File: config.mk
export PLATFORM = ihp-sg13g2
export DESIGN_NAME = jk_cmd_arbiter_flat
export DESIGN_NICKNAME = d
export VERILOG_FILES = /design/src/rtl/jk_cmd_arbiter_pkg.sv /design/src/rtl/jk_cmd_arbiter_if.sv /design/src/rtl/jk_cmd_arbiter_rr_pick.sv /design/src/rtl/jk_cmd_arbiter.sv /design/src/flat_wrapper.sv
export SDC_FILE = /design/constraint.sdc
export NUM_CORES = 1
export LEC_CHECK = 0
export BUFFER_PORTS_ARGS = -buffer_cell sg13g2_buf_4
export CORE_AREA = 20 20 83 86
export CTS_CLUSTER_DIAMETER = 40
export DETAILED_ROUTE_END_ITERATION = 7
export DIE_AREA = 0 0 103 106
export PLACE_DENSITY = 0.55
export SKIP_CTS_REPAIR_TIMING = 1
export SYNTH_ARGS = -nofsm -noshare
export SYNTH_HDL_FRONTEND = slang
export SYNTH_SLANG_ARGS = --single-unit
File: constraint.sdc
create_clock -name Clk -period 3.18 [get_ports Clk]
set_input_delay 0.636 -clock Clk [delete_from_list [all_inputs] [get_ports Clk]]
set_output_delay 0.636 -clock Clk [all_outputs]
set_load 0.005 [all_outputs]
File: src/rtl/jk_cmd_arbiter_pkg.sv
// Shared types and constants for the JK command arbiter.
package jk_arb_pkg;

   typedef enum logic [1:0] {
      IDLE  = 2'd0,
      APPLY = 2'd1,
      ACK   = 2'd2
   } arb_state_e;

   // Command encoding is {J, K}
   localparam logic [1:0] JK_HOLD   = 2'b00;
   localparam logic [1:0] JK_RESET  = 2'b01;
   localparam logic [1:0] JK_SET    = 2'b10;
   localparam logic [1:0] JK_TOGGLE = 2'b11;

   // Round-robin successor of idx among n requesters
   function automatic int unsigned rr_next(input int unsigned idx, input int unsigned n);
      return (idx + 1 >= n) ? 0 : idx + 1;
   endfunction

endpackage

File: src/rtl/jk_cmd_arbiter_if.sv
// Requester-side handshake plus flip-flop control bundle for jk_cmd_arbiter.
interface jk_cmd_arbiter_if #(
   parameter int unsigned N_REQ = 4
);

   logic [N_REQ-1:0]   Req;
   logic [2*N_REQ-1:0] Cmd;
   logic               Q_in;
   logic [N_REQ-1:0]   Gnt;
   logic [N_REQ-1:0]   Ack;
   logic               Q_out;
   logic               J;
   logic               K;
   logic               ClkEn;
   logic               nPr;
   logic               nClr;
   logic               Busy;

   // Requesters plus the shared flip-flop's Q feedback
   modport master (
      output Req, Cmd, Q_in,
      input  Gnt, Ack, Q_out, J, K, ClkEn, nPr, nClr, Busy
   );

   // The arbiter itself
   modport slave (
      input  Req, Cmd, Q_in,
      output Gnt, Ack, Q_out, J, K, ClkEn, nPr, nClr, Busy
   );

endinterface

File: src/rtl/jk_cmd_arbiter_rr_pick.sv
// Combinational round-robin winner select: first set req bit scanning from ptr upward,
// wrapping modulo N_REQ.
module rr_pick #(
   parameter int unsigned N_REQ = 4,
   parameter int unsigned PTR_W = $clog2(N_REQ)
) (
   input  logic [N_REQ-1:0] req_i,
   input  logic [PTR_W-1:0] ptr_i,
   output logic             valid_o,
   output logic [PTR_W-1:0] idx_o
);

   // Scan N_REQ positions starting at ptr; first hit wins
   always_comb begin
      int unsigned pos;
      logic [PTR_W-1:0] pos_idx;
      valid_o = 1'b0;
      idx_o   = '0;
      pos     = 0;
      pos_idx = '0;
      for (int unsigned i = 0; i < N_REQ; i++) begin
         pos = 32'(ptr_i) + i;
         if (pos >= N_REQ) begin
            pos = pos - N_REQ;
         end
         pos_idx = PTR_W'(pos);
         if (!valid_o && req_i[pos_idx]) begin
            valid_o = 1'b1;
            idx_o   = pos_idx;
         end
      end
   end

endmodule

File: src/rtl/jk_cmd_arbiter.sv
// Shares one JK flip-flop between N_REQ requesters via IDLE -> APPLY -> ACK sequencing.
// Optional build macro JK_ARB_FIXED_PRIO_EN: lowest index always wins, pointer held at 0.
module jk_cmd_arbiter
   import jk_arb_pkg::*;
#(
   parameter int unsigned N_REQ = 4,
   parameter int unsigned PTR_W = $clog2(N_REQ)
) (
   input logic              Clk,
   input logic              Rst,
   jk_cmd_arbiter_if.slave  bus
);

   arb_state_e       state_q, state_d;
   logic [PTR_W-1:0] ptr_q, ptr_d;
   logic [PTR_W-1:0] win_q, win_d;
   logic [1:0]       cmd_q, cmd_d;
   logic             q_out_q, q_out_d;

   logic             pick_valid;
   logic [PTR_W-1:0] pick_idx;
   logic [PTR_W-1:0] pick_ptr;
   logic [N_REQ-1:0] win_oh;

`ifdef JK_ARB_FIXED_PRIO_EN
   assign pick_ptr = '0;
`else
   assign pick_ptr = ptr_q;
`endif

   rr_pick #(
      .N_REQ (N_REQ),
      .PTR_W (PTR_W)
   ) u_rr_pick (
      .req_i   (bus.Req),
      .ptr_i   (pick_ptr),
      .valid_o (pick_valid),
      .idx_o   (pick_idx)
   );

   // State register with synchronous reset
   always_ff @(posedge Clk) begin
      if (Rst) begin
         state_q <= IDLE;
         ptr_q   <= '0;
         win_q   <= '0;
         cmd_q   <= JK_HOLD;
         q_out_q <= 1'b0;
      end else begin
         state_q <= state_d;
         ptr_q   <= ptr_d;
         win_q   <= win_d;
         cmd_q   <= cmd_d;
         q_out_q <= q_out_d;
      end
   end

   // Next-state: latch winner and its command in IDLE, advance pointer in ACK
   always_comb begin
      state_d = state_q;
      ptr_d   = ptr_q;
      win_d   = win_q;
      cmd_d   = cmd_q;
      q_out_d = q_out_q;
      unique case (state_q)
         IDLE: begin
            if (pick_valid) begin
               win_d   = pick_idx;
               cmd_d   = bus.Cmd[{pick_idx, 1'b0} +: 2];
               state_d = APPLY;
            end
         end
         APPLY: begin
            state_d = ACK;
         end
         ACK: begin
            q_out_d = bus.Q_in;
`ifdef JK_ARB_FIXED_PRIO_EN
            ptr_d   = '0;
`else
            ptr_d   = PTR_W'(rr_next(32'(win_q), N_REQ));
`endif
            state_d = IDLE;
         end
         default: begin
            state_d = IDLE;
         end
      endcase
   end

   // Outputs: Rst gates everything off at once so an aborted command never acks;
   // Q_out follows Q_in during ACK so it is valid alongside the Ack pulse
   always_comb begin
      win_oh        = '0;
      win_oh[win_q] = 1'b1;
      bus.Gnt       = '0;
      bus.Ack       = '0;
      bus.J         = 1'b0;
      bus.K         = 1'b0;
      bus.ClkEn     = 1'b0;
      bus.Busy      = 1'b0;
      bus.Q_out     = 1'b0;
      bus.nPr       = 1'b1;
      bus.nClr      = ~Rst;
      if (!Rst) begin
         bus.Q_out = q_out_q;
         unique case (state_q)
            APPLY: begin
               bus.Gnt   = win_oh;
               bus.J     = cmd_q[1];
               bus.K     = cmd_q[0];
               bus.ClkEn = 1'b1;
               bus.Busy  = 1'b1;
            end
            ACK: begin
               bus.Gnt   = win_oh;
               bus.Ack   = win_oh;
               bus.Busy  = 1'b1;
               bus.Q_out = bus.Q_in;
            end
            default: begin
            end
         endcase
      end
   end

endmodule

File: src/flat_wrapper.sv
// flat-port wrapper written by rule: the top's interface ports become plain ports
module jk_cmd_arbiter_flat import jk_arb_pkg::*;
#(
   parameter int unsigned N_REQ = 4,
   parameter int unsigned PTR_W = $clog2(N_REQ)
)
  (Clk, Rst, bus_Req, bus_Cmd, bus_Q_in, bus_Gnt, bus_Ack, bus_Q_out, bus_J, bus_K, bus_ClkEn, bus_nPr, bus_nClr, bus_Busy);
  jk_cmd_arbiter_if #(.N_REQ(N_REQ)) bus_i ();
  input logic Clk;
  input logic Rst;
  input wire logic [$bits(bus_i.Req)-1:0] bus_Req;
  input wire logic [$bits(bus_i.Cmd)-1:0] bus_Cmd;
  input wire logic [$bits(bus_i.Q_in)-1:0] bus_Q_in;
  output wire logic [$bits(bus_i.Gnt)-1:0] bus_Gnt;
  output wire logic [$bits(bus_i.Ack)-1:0] bus_Ack;
  output wire logic [$bits(bus_i.Q_out)-1:0] bus_Q_out;
  output wire logic [$bits(bus_i.J)-1:0] bus_J;
  output wire logic [$bits(bus_i.K)-1:0] bus_K;
  output wire logic [$bits(bus_i.ClkEn)-1:0] bus_ClkEn;
  output wire logic [$bits(bus_i.nPr)-1:0] bus_nPr;
  output wire logic [$bits(bus_i.nClr)-1:0] bus_nClr;
  output wire logic [$bits(bus_i.Busy)-1:0] bus_Busy;
  assign bus_i.Req = bus_Req;
  assign bus_i.Cmd = bus_Cmd;
  assign bus_i.Q_in = bus_Q_in;
  assign bus_Gnt = bus_i.Gnt;
  assign bus_Ack = bus_i.Ack;
  assign bus_Q_out = bus_i.Q_out;
  assign bus_J = bus_i.J;
  assign bus_K = bus_i.K;
  assign bus_ClkEn = bus_i.ClkEn;
  assign bus_nPr = bus_i.nPr;
  assign bus_nClr = bus_i.nClr;
  assign bus_Busy = bus_i.Busy;
  jk_cmd_arbiter #(.N_REQ(N_REQ), .PTR_W(PTR_W)) u_core (.Clk(Clk), .Rst(Rst), .bus(bus_i));
endmodule
# Word level (Yosys, flattened, before mapping)

Index checks and enable logic that the tools add are counted.

Add/sub/neg operators: 8
Order comparisons: 11
Equality and inequality tests: 3
Shifts and indexed selects: 1
Multiplexer cells: 39
Bitwise operators: 1
Reduce and logical (&&, ||, !) cells: 10

Operators by type and width:

| operator            | number |
|---|---|
| $mux 2              | 10 |
| $mux 1              | 19 |
| $mux 4              | 4 |
| $lt 2x3->1 const B  | 5 |
| $ge 3x3->1 const B  | 4 |
| $bmux 1 s2          | 4 |
| $shiftx 8x4->2      | 1 |
| $sub 2x1->2 const B | 4 |
| $add 2x1->3 const B | 2 |
| $add 2x2->3 const B | 2 |
| $logic_and 1x1->1   | 4 |
| $pmux 2 s2          | 1 |
| $ge 2x3->1 const B  | 1 |
| $logic_not 1->1     | 3 |
| $demux 1 s2         | 1 |
| $eq 2x1->1 const B  | 1 |
| $eq 2x2->1 const B  | 1 |
| $ge 2x1->1 const B  | 1 |
| $logic_not 2->1     | 1 |
| $ne 2x1->1 const B  | 1 |
| $reduce_and 2->1    | 1 |
| $reduce_or 2->1     | 1 |
| $not 1->1           | 1 |

Bits in registers: 9
Bits of input ports: 15
Output and inout bits: 15
Logic and storage cells: 78

# Logic depth before layout (Yosys ltp)

Gate-level depths: netlist of run 1.

Depth after elaboration: 16
Gate-level depth with buffers: 7
Mapped depth without buffers: 6

# Modules after synthesis

A second synthesis of run 1 with hierarchy kept.

Cell total of the unflattened synthesis: 73
Area total of the unflattened synthesis: 1,106.8 um2

Modules (own cells, without submodules):

| module         | times used | cells each | area each (um2) | sequential area each (um2) |
|---|---|---|---|---|
| jk_cmd_arbiter | 1          | 59         | 970.7           | 440.9 |
| rr_pick        | 1          | 14         | 136.1           | 0.0 |

# Least setup slack after synthesis of run 1

No wires, ideal clock.

Path kind: input to output
From: input Rst
To: output bus_Ack[0]
Arrival time: 0.922 ns
Required time: 2.544 ns
Path slack: 1.622 ns
Stages on the path: 2
Path buffers: 1
Path through: buf_1 -> nor4_1

Cells in the longest elaborated chain, start to end: 1

Ends and longest elaborated chain:

| item        | line                  | text |
|---|---|---|
| from (decl) | flat_wrapper.sv:10    | `input logic Rst;` |
| $mux 4      | jk_cmd_arbiter.sv:105 | `if (!Rst) begin` |
| to (decl)   | flat_wrapper.sv:15    | `output wire logic [$bits(bus_i.Ack)-1:0] bus_Ack;` |

No other way between the ends.

# Final worst setup path of run 1

From: input Rst
To: output bus_Gnt[0]

Cells in the longest elaborated chain, start to end: 1

Ends and longest elaborated chain:

| item      | line                  | text |
|---|---|---|
| $mux 4    | jk_cmd_arbiter.sv:105 |  |
| to (decl) | flat_wrapper.sv:14    | `output wire logic [$bits(bus_i.Gnt)-1:0] bus_Gnt;` |

No other way between the ends.

==> impl_metrics.json, run 1 <==
{
  "outcome": "finished clean",
  "p_int_mw": 0.214,
  "core_area_um2": 3770,
  "vias": 570,
  "finalCriticalPeriod_ps": 1880,
  "taps": 0,
  "wl_per_cell_um": 22.8,
  "grt_max_degree": 9,
  "synth_comb_area_leader": "simple AND/OR/NAND/NOR gates",
  "switchingPower_mw": 0.0534,
  "yosysWarnings": 1,
  "yosys.area.top_type_share": 0.415,
  "grt_first_pass_wirelength_um": 3940,
  "h-tree-depth": 1,
  "synthMuxAreaShare": 0.120,
  "r2r-end": "u_core.cmd_q[0]",
  "synth_area_um2": 1060,
  "fillers": 251,
  "dr.pass1.iters": 4,
  "yosys-top-cells-area": "dfrbpq_1, mux2_1, nor2_1",
  "clkTransAtPathRegs_ps": 70,
  "fin_cells": 110,
  "die_w_um": 103,
  "total_power_mw": 0.267,
  "rrSetupSlack_ps": 1840,
  "n_antenna_cell": 0,
  "drt_iter0_drc": 23,
  "synth.avg_cell_area_um2": 14.7,
  "fin_crit_sh": 0.592,
  "ys_seq_area_frac": 0.415,
  "maxSlewHeadroom": 0.810,
  "max_freq_mhz": 531,
  "vias_per_cell": 5.18,
  "min_path_cells": 2,
  "worst_ep_arrival_time_ps": 1250,
  "hold_end": "u_core.pick_ptr[0]",
  "yosys_most_used_dff": "dfrbpq_1",
  "synth-compound-area-share": 0.137,
  "finalWeightedCongestion": 0.543,
  "leakagePower_nw": 146,
  "p_comb_frac": 0.195,
  "synthXorXnorAreaFrac": 0,
  "synth.top_cells.by_count": "dfrbpq_1, nor2_1, mux2_1",
  "cp-start-kind": "input port",
  "power.density_nw_per_um2": 173,
  "cts_buffers": 3,
  "worstMarginPinSlew_ps": 477,
  "path_class": "in -> out",
  "dp.cells": 106,
  "gr-total-overflow": 0,
  "cts_sinks": 9,
  "detail-route-antenna-nets": 0,
  "drv_fanout": 0,
  "syn_inst": 72,
  "fin_util": 0.409,
  "finalWirelength_um": 2510,
  "finalSetupViolCount": 0,
  "cpPeakStageDelay_ps": 170,
  "dp_hpwl_um": 2150,
  "final_area_um2": 1540,
  "rows": 16,
  "metal4_length_um": 25,
  "clock_power_share": 0.175,
  "drive_gt1_frac": 0.282,
  "slew_viol_final": 0,
  "cts_tree": "done",
  "ff2ff_path_depth": 5,
  "rr_startpoint": "u_core.pick_ptr[1]",
  "antenna_found_initial": 0,
  "synth.distinct_cells": 19,
  "cp_max_fo": 8,
  "grt_usage": 0.0340,
  "seqPwrFrac": 0.630,
  "dieArea_um2": 10900,
  "critPathSlowestCell": "a21o_1",
  "synthToLayoutAreaGrowth_pct": 45.3,
  "worstPathCellList": "buf_4 -> buf_1 -> a21o_1 -> nor3_1 -> buf_4",
  "finalHoldViolCount": 0,
  "maxCapViolCount": 0,
  "end_kind": "output port",
  "hold_class": "reg -> reg",
  "num_io_pins": 30,
  "grt_pass1_vias": 603,
  "drc": 0,
  "clk_latency_ps": 160,
  "cts_buffer_depth": 2,
  "synthSimpleGateAreaFrac": 0.265,
  "synth-seq-cells": 9,
  "start_util": 0.281,
  "place_area_um2": 1510,
  "wl_metal3_um": 1130,
  "ir_drop_mv": 1.75,
  "wl_metal2_um": 1360,
  "cts-root-buf": "buf_2",
  "final_nets": 126,
  "crit_top_cell": "buf_4",
  "sw_frac_of_total": 0.200,
  "rsz0062_at_grt": "false",
  "hold_start": "u_core.pick_ptr[0]",
  "cp_data_required_time_ps": 2540,
  "port_buffers": 28,
  "die_h_um": 106,
  "skew_ps": 8.56,
  "tns_ps": 0,
  "yosys.area.top_type": "dfrbpq_1"
}
-- kinds of logic (layout without fill, tap and decap cells) --
group,after synthesis,count (layout)
other,1,10
AND/OR/NAND/NOR,33,33
flip-flops,9,9
multiplexers,7,7
buffers and inverters,9,38
AO/OA/AOI/OAI,13,13
-- power groups by stage --
stage                     combinational (mW)  sequential, mW  clock, mW
final                                 0.0522           0.168     0.0468
after global routing                  0.0586           0.169     0.0534
after CTS                             0.0531           0.168     0.0494
after detailed placement              0.0529           0.171          0
after global placement                0.0522           0.171          0
after floorplan                       0.0314           0.170          0
-- cell type report --
class                   instances  area (µm²)  share of cell area
repair buffers                 30         421               0.273
flip-flops and latches          9         441               0.286
clock inverters                 1        5.44             0.00353
multi-input cells              53         553               0.359
inverters                       4        21.8              0.0141
tie cells                      10        72.6              0.0471
clock buffers                   3        27.2              0.0176
-- through the flow --
step	hold WS (ps)	worst slack [ps]
after global routing	350	1240
after global placement	304	1300
final	317	1300
after CTS	322	1280
after detailed placement	302	1280
after floorplan	284	1620
-- per-layer routing --
| layer | track usage | vias to the layer above | share of wire |
|---|---|---|---|
| Metal2 | 0.0892 | 247 | 0.54 |
| Metal3 | 0.0523 | 4 | 0.45 |
| Metal1 | - | 319 | - |
| Metal5 | 0 | - | 0 |
| Metal4 | 0 | 0 | 0.010 |
-- cell usage in the layout (no fill, tap or decap), types with 3 or more instances in the layout --
cell	n
dfrbpq_1	9
and2_1	5
a21oi_1	4
nor2_1	9
nand2b_1	5
tiehi	10
buf_2	3
nor3_1	4
mux2_1	7
a221oi_1	3
nand2_1	5
inv_1	5
buf_4	28
-- worst max-delay path, delay by kind of cell --
| kind | cells | cell delay [ps] |
|---|---|---|
| AO/OA/AOI/OAI | 1 | 170 |
| AND/OR/NAND/NOR | 1 | 110 |
| buffers and inverters | 3 | 320 |
-- worst max-delay path by stage --
| stage | slack, ps | start | endpoint | cells past startpoint |
|---|---|---|---|---|
| finish | 1300 | Rst | bus_Gnt[0] | 5 |
| global route | 1240 | Rst | bus_Gnt[0] | 5 |
| CTS | 1280 | Rst | bus_Gnt[0] | 5 |
| detailed placement | 1280 | Rst | bus_Gnt[0] | 5 |
| global placement | 1300 | Rst | bus_Gnt[0] | 5 |
| floorplan | 1620 | Rst | bus_Ack[0] | 2 |
-- state kept, by name (all words and copies together), names as in the netlist --
name             flops
u_core.win_q         2
u_core.state_q       2
u_core.q_out_q       1
u_core.pick_ptr      2
u_core.cmd_q         2
Note: power is estimated with default switching activity, not from simulation.
==> inputs of run 2 (changes only) <==
Settings changed: PLACE_DENSITY 0.55 to 0.57.
Clock period 3.18 ns to 1.66 ns, I/O delays scaled along.
==> impl_metrics.json, run 2 (synthesis results as in run 1) <==
{
  "num_io_pins": 30,
  "end_kind": "output port",
  "cp_data_required_time_ps": 1330,
  "grt_usage": 0.0344,
  "die_w_um": 103,
  "wl_per_cell_um": 22.7,
  "cts-root-buf": "buf_2",
  "h-tree-depth": 1,
  "final_common_cell": "buf_4",
  "dr.pass1.iters": 3,
  "clk_latency_ps": 160,
  "hold_class": "reg -> reg",
  "final_cell_mix": "buf_4, tiehi, nor2_1, dfrbpq_1, mux2_1",
  "r2r-end": "u_core.cmd_q[0]",
  "worst_ep_arrival_time_ps": 1020,
  "slew_viol_final": 0,
  "hold_end": "u_core.pick_ptr[0]",
  "cts_sinks": 9,
  "fin_crit_sh": 0.816,
  "drive_gt1_frac": 0.279,
  "rows": 16,
  "total_power_mw": 0.511,
  "taps": 0,
  "rsz0062_at_grt": "false",
  "clock_power_share": 0.169,
  "outcome": "finished clean",
  "dieArea_um2": 10900,
  "gr-total-overflow": 0,
  "finalWirelength_um": 2520,
  "grt_max_degree": 9,
  "switchingPower_mw": 0.100,
  "max_freq_mhz": 739,
  "cts_buffer_depth": 2,
  "synthToLayoutAreaGrowth_pct": 46.0,
  "tns_ps": 0,
  "worstMarginPinSlew_ps": 183,
  "vias_per_cell": 5.08,
  "path_class": "reg -> out",
  "ir_drop_mv": 3.73,
  "cts_tree": "done",
  "fillers": 251,
  "finalCriticalPeriod_ps": 1350,
  "rrSetupSlack_ps": 510,
  "sw_frac_of_total": 0.197,
  "antenna_found_initial": 0,
  "dp_hpwl_um": 2130,
  "die_h_um": 106,
  "cp-start-kind": "flip-flop",
  "rr_startpoint": "u_core.pick_ptr[1]",
  "cp_max_fo": 7,
  "hold_start": "u_core.pick_ptr[0]",
  "clkTransAtPathRegs_ps": 60,
  "n_antenna_cell": 0,
  "p_comb_frac": 0.199,
  "maxCapViolCount": 0,
  "vias": 564,
  "cp-startpoint": "u_core.state_q[0]",
  "drv_fanout": 0,
  "multi_input_area_um2": 553,
  "skew_ps": 1.11,
  "start_util": 0.281,
  "finalWeightedCongestion": 0.542,
  "cts_buffers": 3,
  "drc": 0,
  "seqPwrFrac": 0.632,
  "maxSlewHeadroom": 0.927,
  "drt_iter0_drc": 34,
  "leakagePower_nw": 146,
  "core_area_um2": 3770,
  "port_buffers": 28,
  "seqCellArea_um2": 441,
  "power.density_nw_per_um2": 330,
  "finalHoldViolCount": 0,
  "p_int_mw": 0.410,
  "ff2ff_path_depth": 6,
  "detail-route-antenna-nets": 0,
  "grt_pass1_vias": 644,
  "finalSetupViolCount": 0,
  "final_nets": 127,
  "min_path_cells": 2,
  "grt_first_pass_wirelength_um": 3980
}
-- run 2: how the worst max path moves through the flow --
stage,endpoint,depth (start not counted)
3_5_place_dp,u_core.cmd_q[0],7
5_1_grt,bus_Ack[2],4
3_3_place_gp,u_core.cmd_q[0],7
6_report,bus_Ack[2],4
4_1_cts,bus_Ack[2],4
2_1_floorplan,u_core.cmd_q[0],6
-- run 2: critical path, cell delays in order, from the launching register on --
cell and delay (ps):
dfrbpq_1 200, nand2b_1 170, buf_1 160, nor3_1 190, buf_4 150
-- run 2: metal layers --
metal	up-vias	routed length [µm]	global-route usage
Metal2	239	1370	0.0883
Metal3	6	1130	0.0543
Metal1	319	-	-
Metal4	0	22	0
Metal5	-	0	0
-- run 2: final cells by class --
cell class,count,share of cell area
Clock buffer,3,0.0176
Clock inverter,1,0.00351
Inverter,4,0.0141
Multi-Input combinational cell,53,0.357
Sequential cell,9,0.285
Tie cell,10,0.0468
Timing Repair Buffer,31,0.276
-- run 2: per-stage QoR --
| step | utilization | cells | worst slack [ps] | instance area [µm²] | hold WS (ps) |
|---|---|---|---|---|---|
| after global placement | 0.402 | 107 | 389 | 1520 | 298 |
| after CTS | 0.411 | 111 | 327 | 1550 | 317 |
| after floorplan | - | 81 | 562 | 1130 | 284 |
| after global routing | 0.411 | 111 | 255 | 1550 | 315 |
| after detailed placement | 0.402 | 107 | 359 | 1520 | 300 |
| final | 0.411 | 111 | 306 | 1550 | 312 |
-- run 2: power groups by stage --
stage / clock network (mW) / registers [mW] / logic, mW
after floorplan: 0 / 0.325 / 0.0602
after global placement: 0 / 0.327 / 0.101
after detailed placement: 0 / 0.328 / 0.102
after CTS: 0.0909 / 0.323 / 0.102
after global routing: 0.0983 / 0.324 / 0.113
final: 0.0864 / 0.323 / 0.102
==> inputs of run 3 (changes only) <==
Settings changed: PLACE_DENSITY 0.57 to 0.55.
Clock period 1.66 ns to 1.34 ns, I/O delays scaled along.
==> impl_metrics.json, run 3 (synthesis results as in run 1) <==
{
  "dp.cells": 107,
  "leakagePower_nw": 148,
  "finalWeightedCongestion": 0.538,
  "grt_usage": 0.0322,
  "switchingPower_mw": 0.126,
  "dp_hpwl_um": 2150,
  "drc": 0,
  "cts-root-buf": "buf_2",
  "hold_end": "u_core.state_q[1]",
  "worst_hold_slack_ps": 262,
  "vias_per_cell": 5.14,
  "setup_ws_ps": 99.9,
  "tns_ps": 0,
  "final_cell_mix": "buf_4, tiehi, nor2_1, dfrbpq_1, mux2_1",
  "final_nets": 127,
  "fin_crit_sh": 0.925,
  "p_comb_frac": 0.198,
  "maxSlewHeadroom": 0.936,
  "die_w_um": 103,
  "final_common_cell": "buf_4",
  "finalWirelength_um": 2490,
  "rrSetupSlack_ps": 200,
  "start_util": 0.281,
  "slew_viol_final": 0,
  "num_io_pins": 30,
  "cts_tree": "done",
  "die_h_um": 106,
  "antenna_found_initial": 0,
  "cp_max_fo": 5,
  "total_power_mw": 0.635,
  "outcome": "finished clean",
  "detail-route-antenna-nets": 0,
  "final_area_um2": 1550,
  "max_freq_mhz": 806,
  "p_int_mw": 0.509,
  "cts_sinks": 9,
  "vias": 571,
  "wl_metal3_um": 1160,
  "drive_gt1_frac": 0.288,
  "dieArea_um2": 10900,
  "hold_start": "Rst",
  "drt_iter0_drc": 24,
  "wl_metal2_um": 1330,
  "ir_drop_mv": 2.42,
  "fin_util": 0.411,
  "worstPathCellList": "nand2b_1 -> a21o_1 -> nor3_1 -> buf_4",
  "drv_fanout": 0,
  "r2r-end": "u_core.cmd_q[0]",
  "fin_cells": 111,
  "worst_ep_arrival_time_ps": 970,
  "clk_latency_ps": 160,
  "finalCriticalPeriod_ps": 1240,
  "sw_frac_of_total": 0.198,
  "grt_first_pass_wirelength_um": 3810,
  "path_class": "reg -> out",
  "path_delay_family": "simple AND/OR/NAND/NOR gates",
  "cp-startpoint": "u_core.state_q[0]",
  "clkTransAtPathRegs_ps": 60,
  "cp-start-kind": "flip-flop",
  "clock_power_share": 0.172,
  "min_path_cells": 2,
  "n_antenna_cell": 0,
  "skew_ps": 2.07,
  "critPathSlowestCell": "a21o_1",
  "rsz0062_at_grt": "false",
  "maxCapViolCount": 0,
  "finalHoldViolCount": 0,
  "h-tree-depth": 1,
  "power.density_nw_per_um2": 409,
  "synthToLayoutAreaGrowth_pct": 46.2,
  "gr-total-overflow": 0,
  "seqPwrFrac": 0.630,
  "metal4_length_um": 0,
  "ff2ff_path_depth": 6,
  "crit_buf_inv": 1,
  "grt_pass1_vias": 610,
  "end_kind": "output port",
  "cts_buffer_depth": 2,
  "worstMarginPinSlew_ps": 160,
  "dr.pass1.iters": 3,
  "hold_class": "in -> reg",
  "finalSetupViolCount": 0,
  "grt_max_degree": 9,
  "core_area_um2": 3770,
  "place_area_um2": 1520,
  "post-place-ws_ps": 114,
  "rows": 16,
  "wl_per_cell_um": 22.4,
  "rr_startpoint": "u_core.pick_ptr[1]",
  "cts_buffers": 3,
  "port_buffers": 28,
  "cp_data_required_time_ps": 1070,
  "taps": 0,
  "cpPeakStageDelay_ps": 210
}
-- run 3: worst max path at each step --
stage	slack (ps)	depth (start not counted)	to
CTS	80	4	bus_Gnt[0]
floorplan	310	6	u_core.cmd_q[0]
global route	20	4	bus_Gnt[0]
finish	100	4	bus_Gnt[0]
detailed placement	110	7	u_core.cmd_q[1]
global placement	120	7	u_core.cmd_q[0]
-- run 3: per-layer routing --
layer / vias up / global-route usage / share of wire
Metal5: - / 0 / 0
Metal4: 0 / 0 / 0
Metal3: 0 / 0.0517 / 0.47
Metal2: 251 / 0.0814 / 0.53
Metal1: 320 / - / -
-- run 3: final cells by class --
type | instances | area [µm²]
Multi-Input combinational cell | 53 | 553
Fill cell | 244 | 2220
Clock buffer | 3 | 27.2
Inverter | 4 | 21.8
Tie cell | 10 | 72.6
Sequential cell | 9 | 441
Clock inverter | 1 | 5.44
Timing Repair Buffer | 31 | 430
-- run 3: power by group through the flow --
| stage | Sequential, mW | Clock [mW] | Combinational [mW] |
|---|---|---|---|
| final | 0.400 | 0.109 | 0.125 |
| after global placement | 0.406 | 0 | 0.126 |
| after detailed placement | 0.406 | 0 | 0.127 |
| after CTS | 0.400 | 0.114 | 0.128 |
| after global routing | 0.401 | 0.121 | 0.140 |
| after floorplan | 0.403 | 0 | 0.0745 |
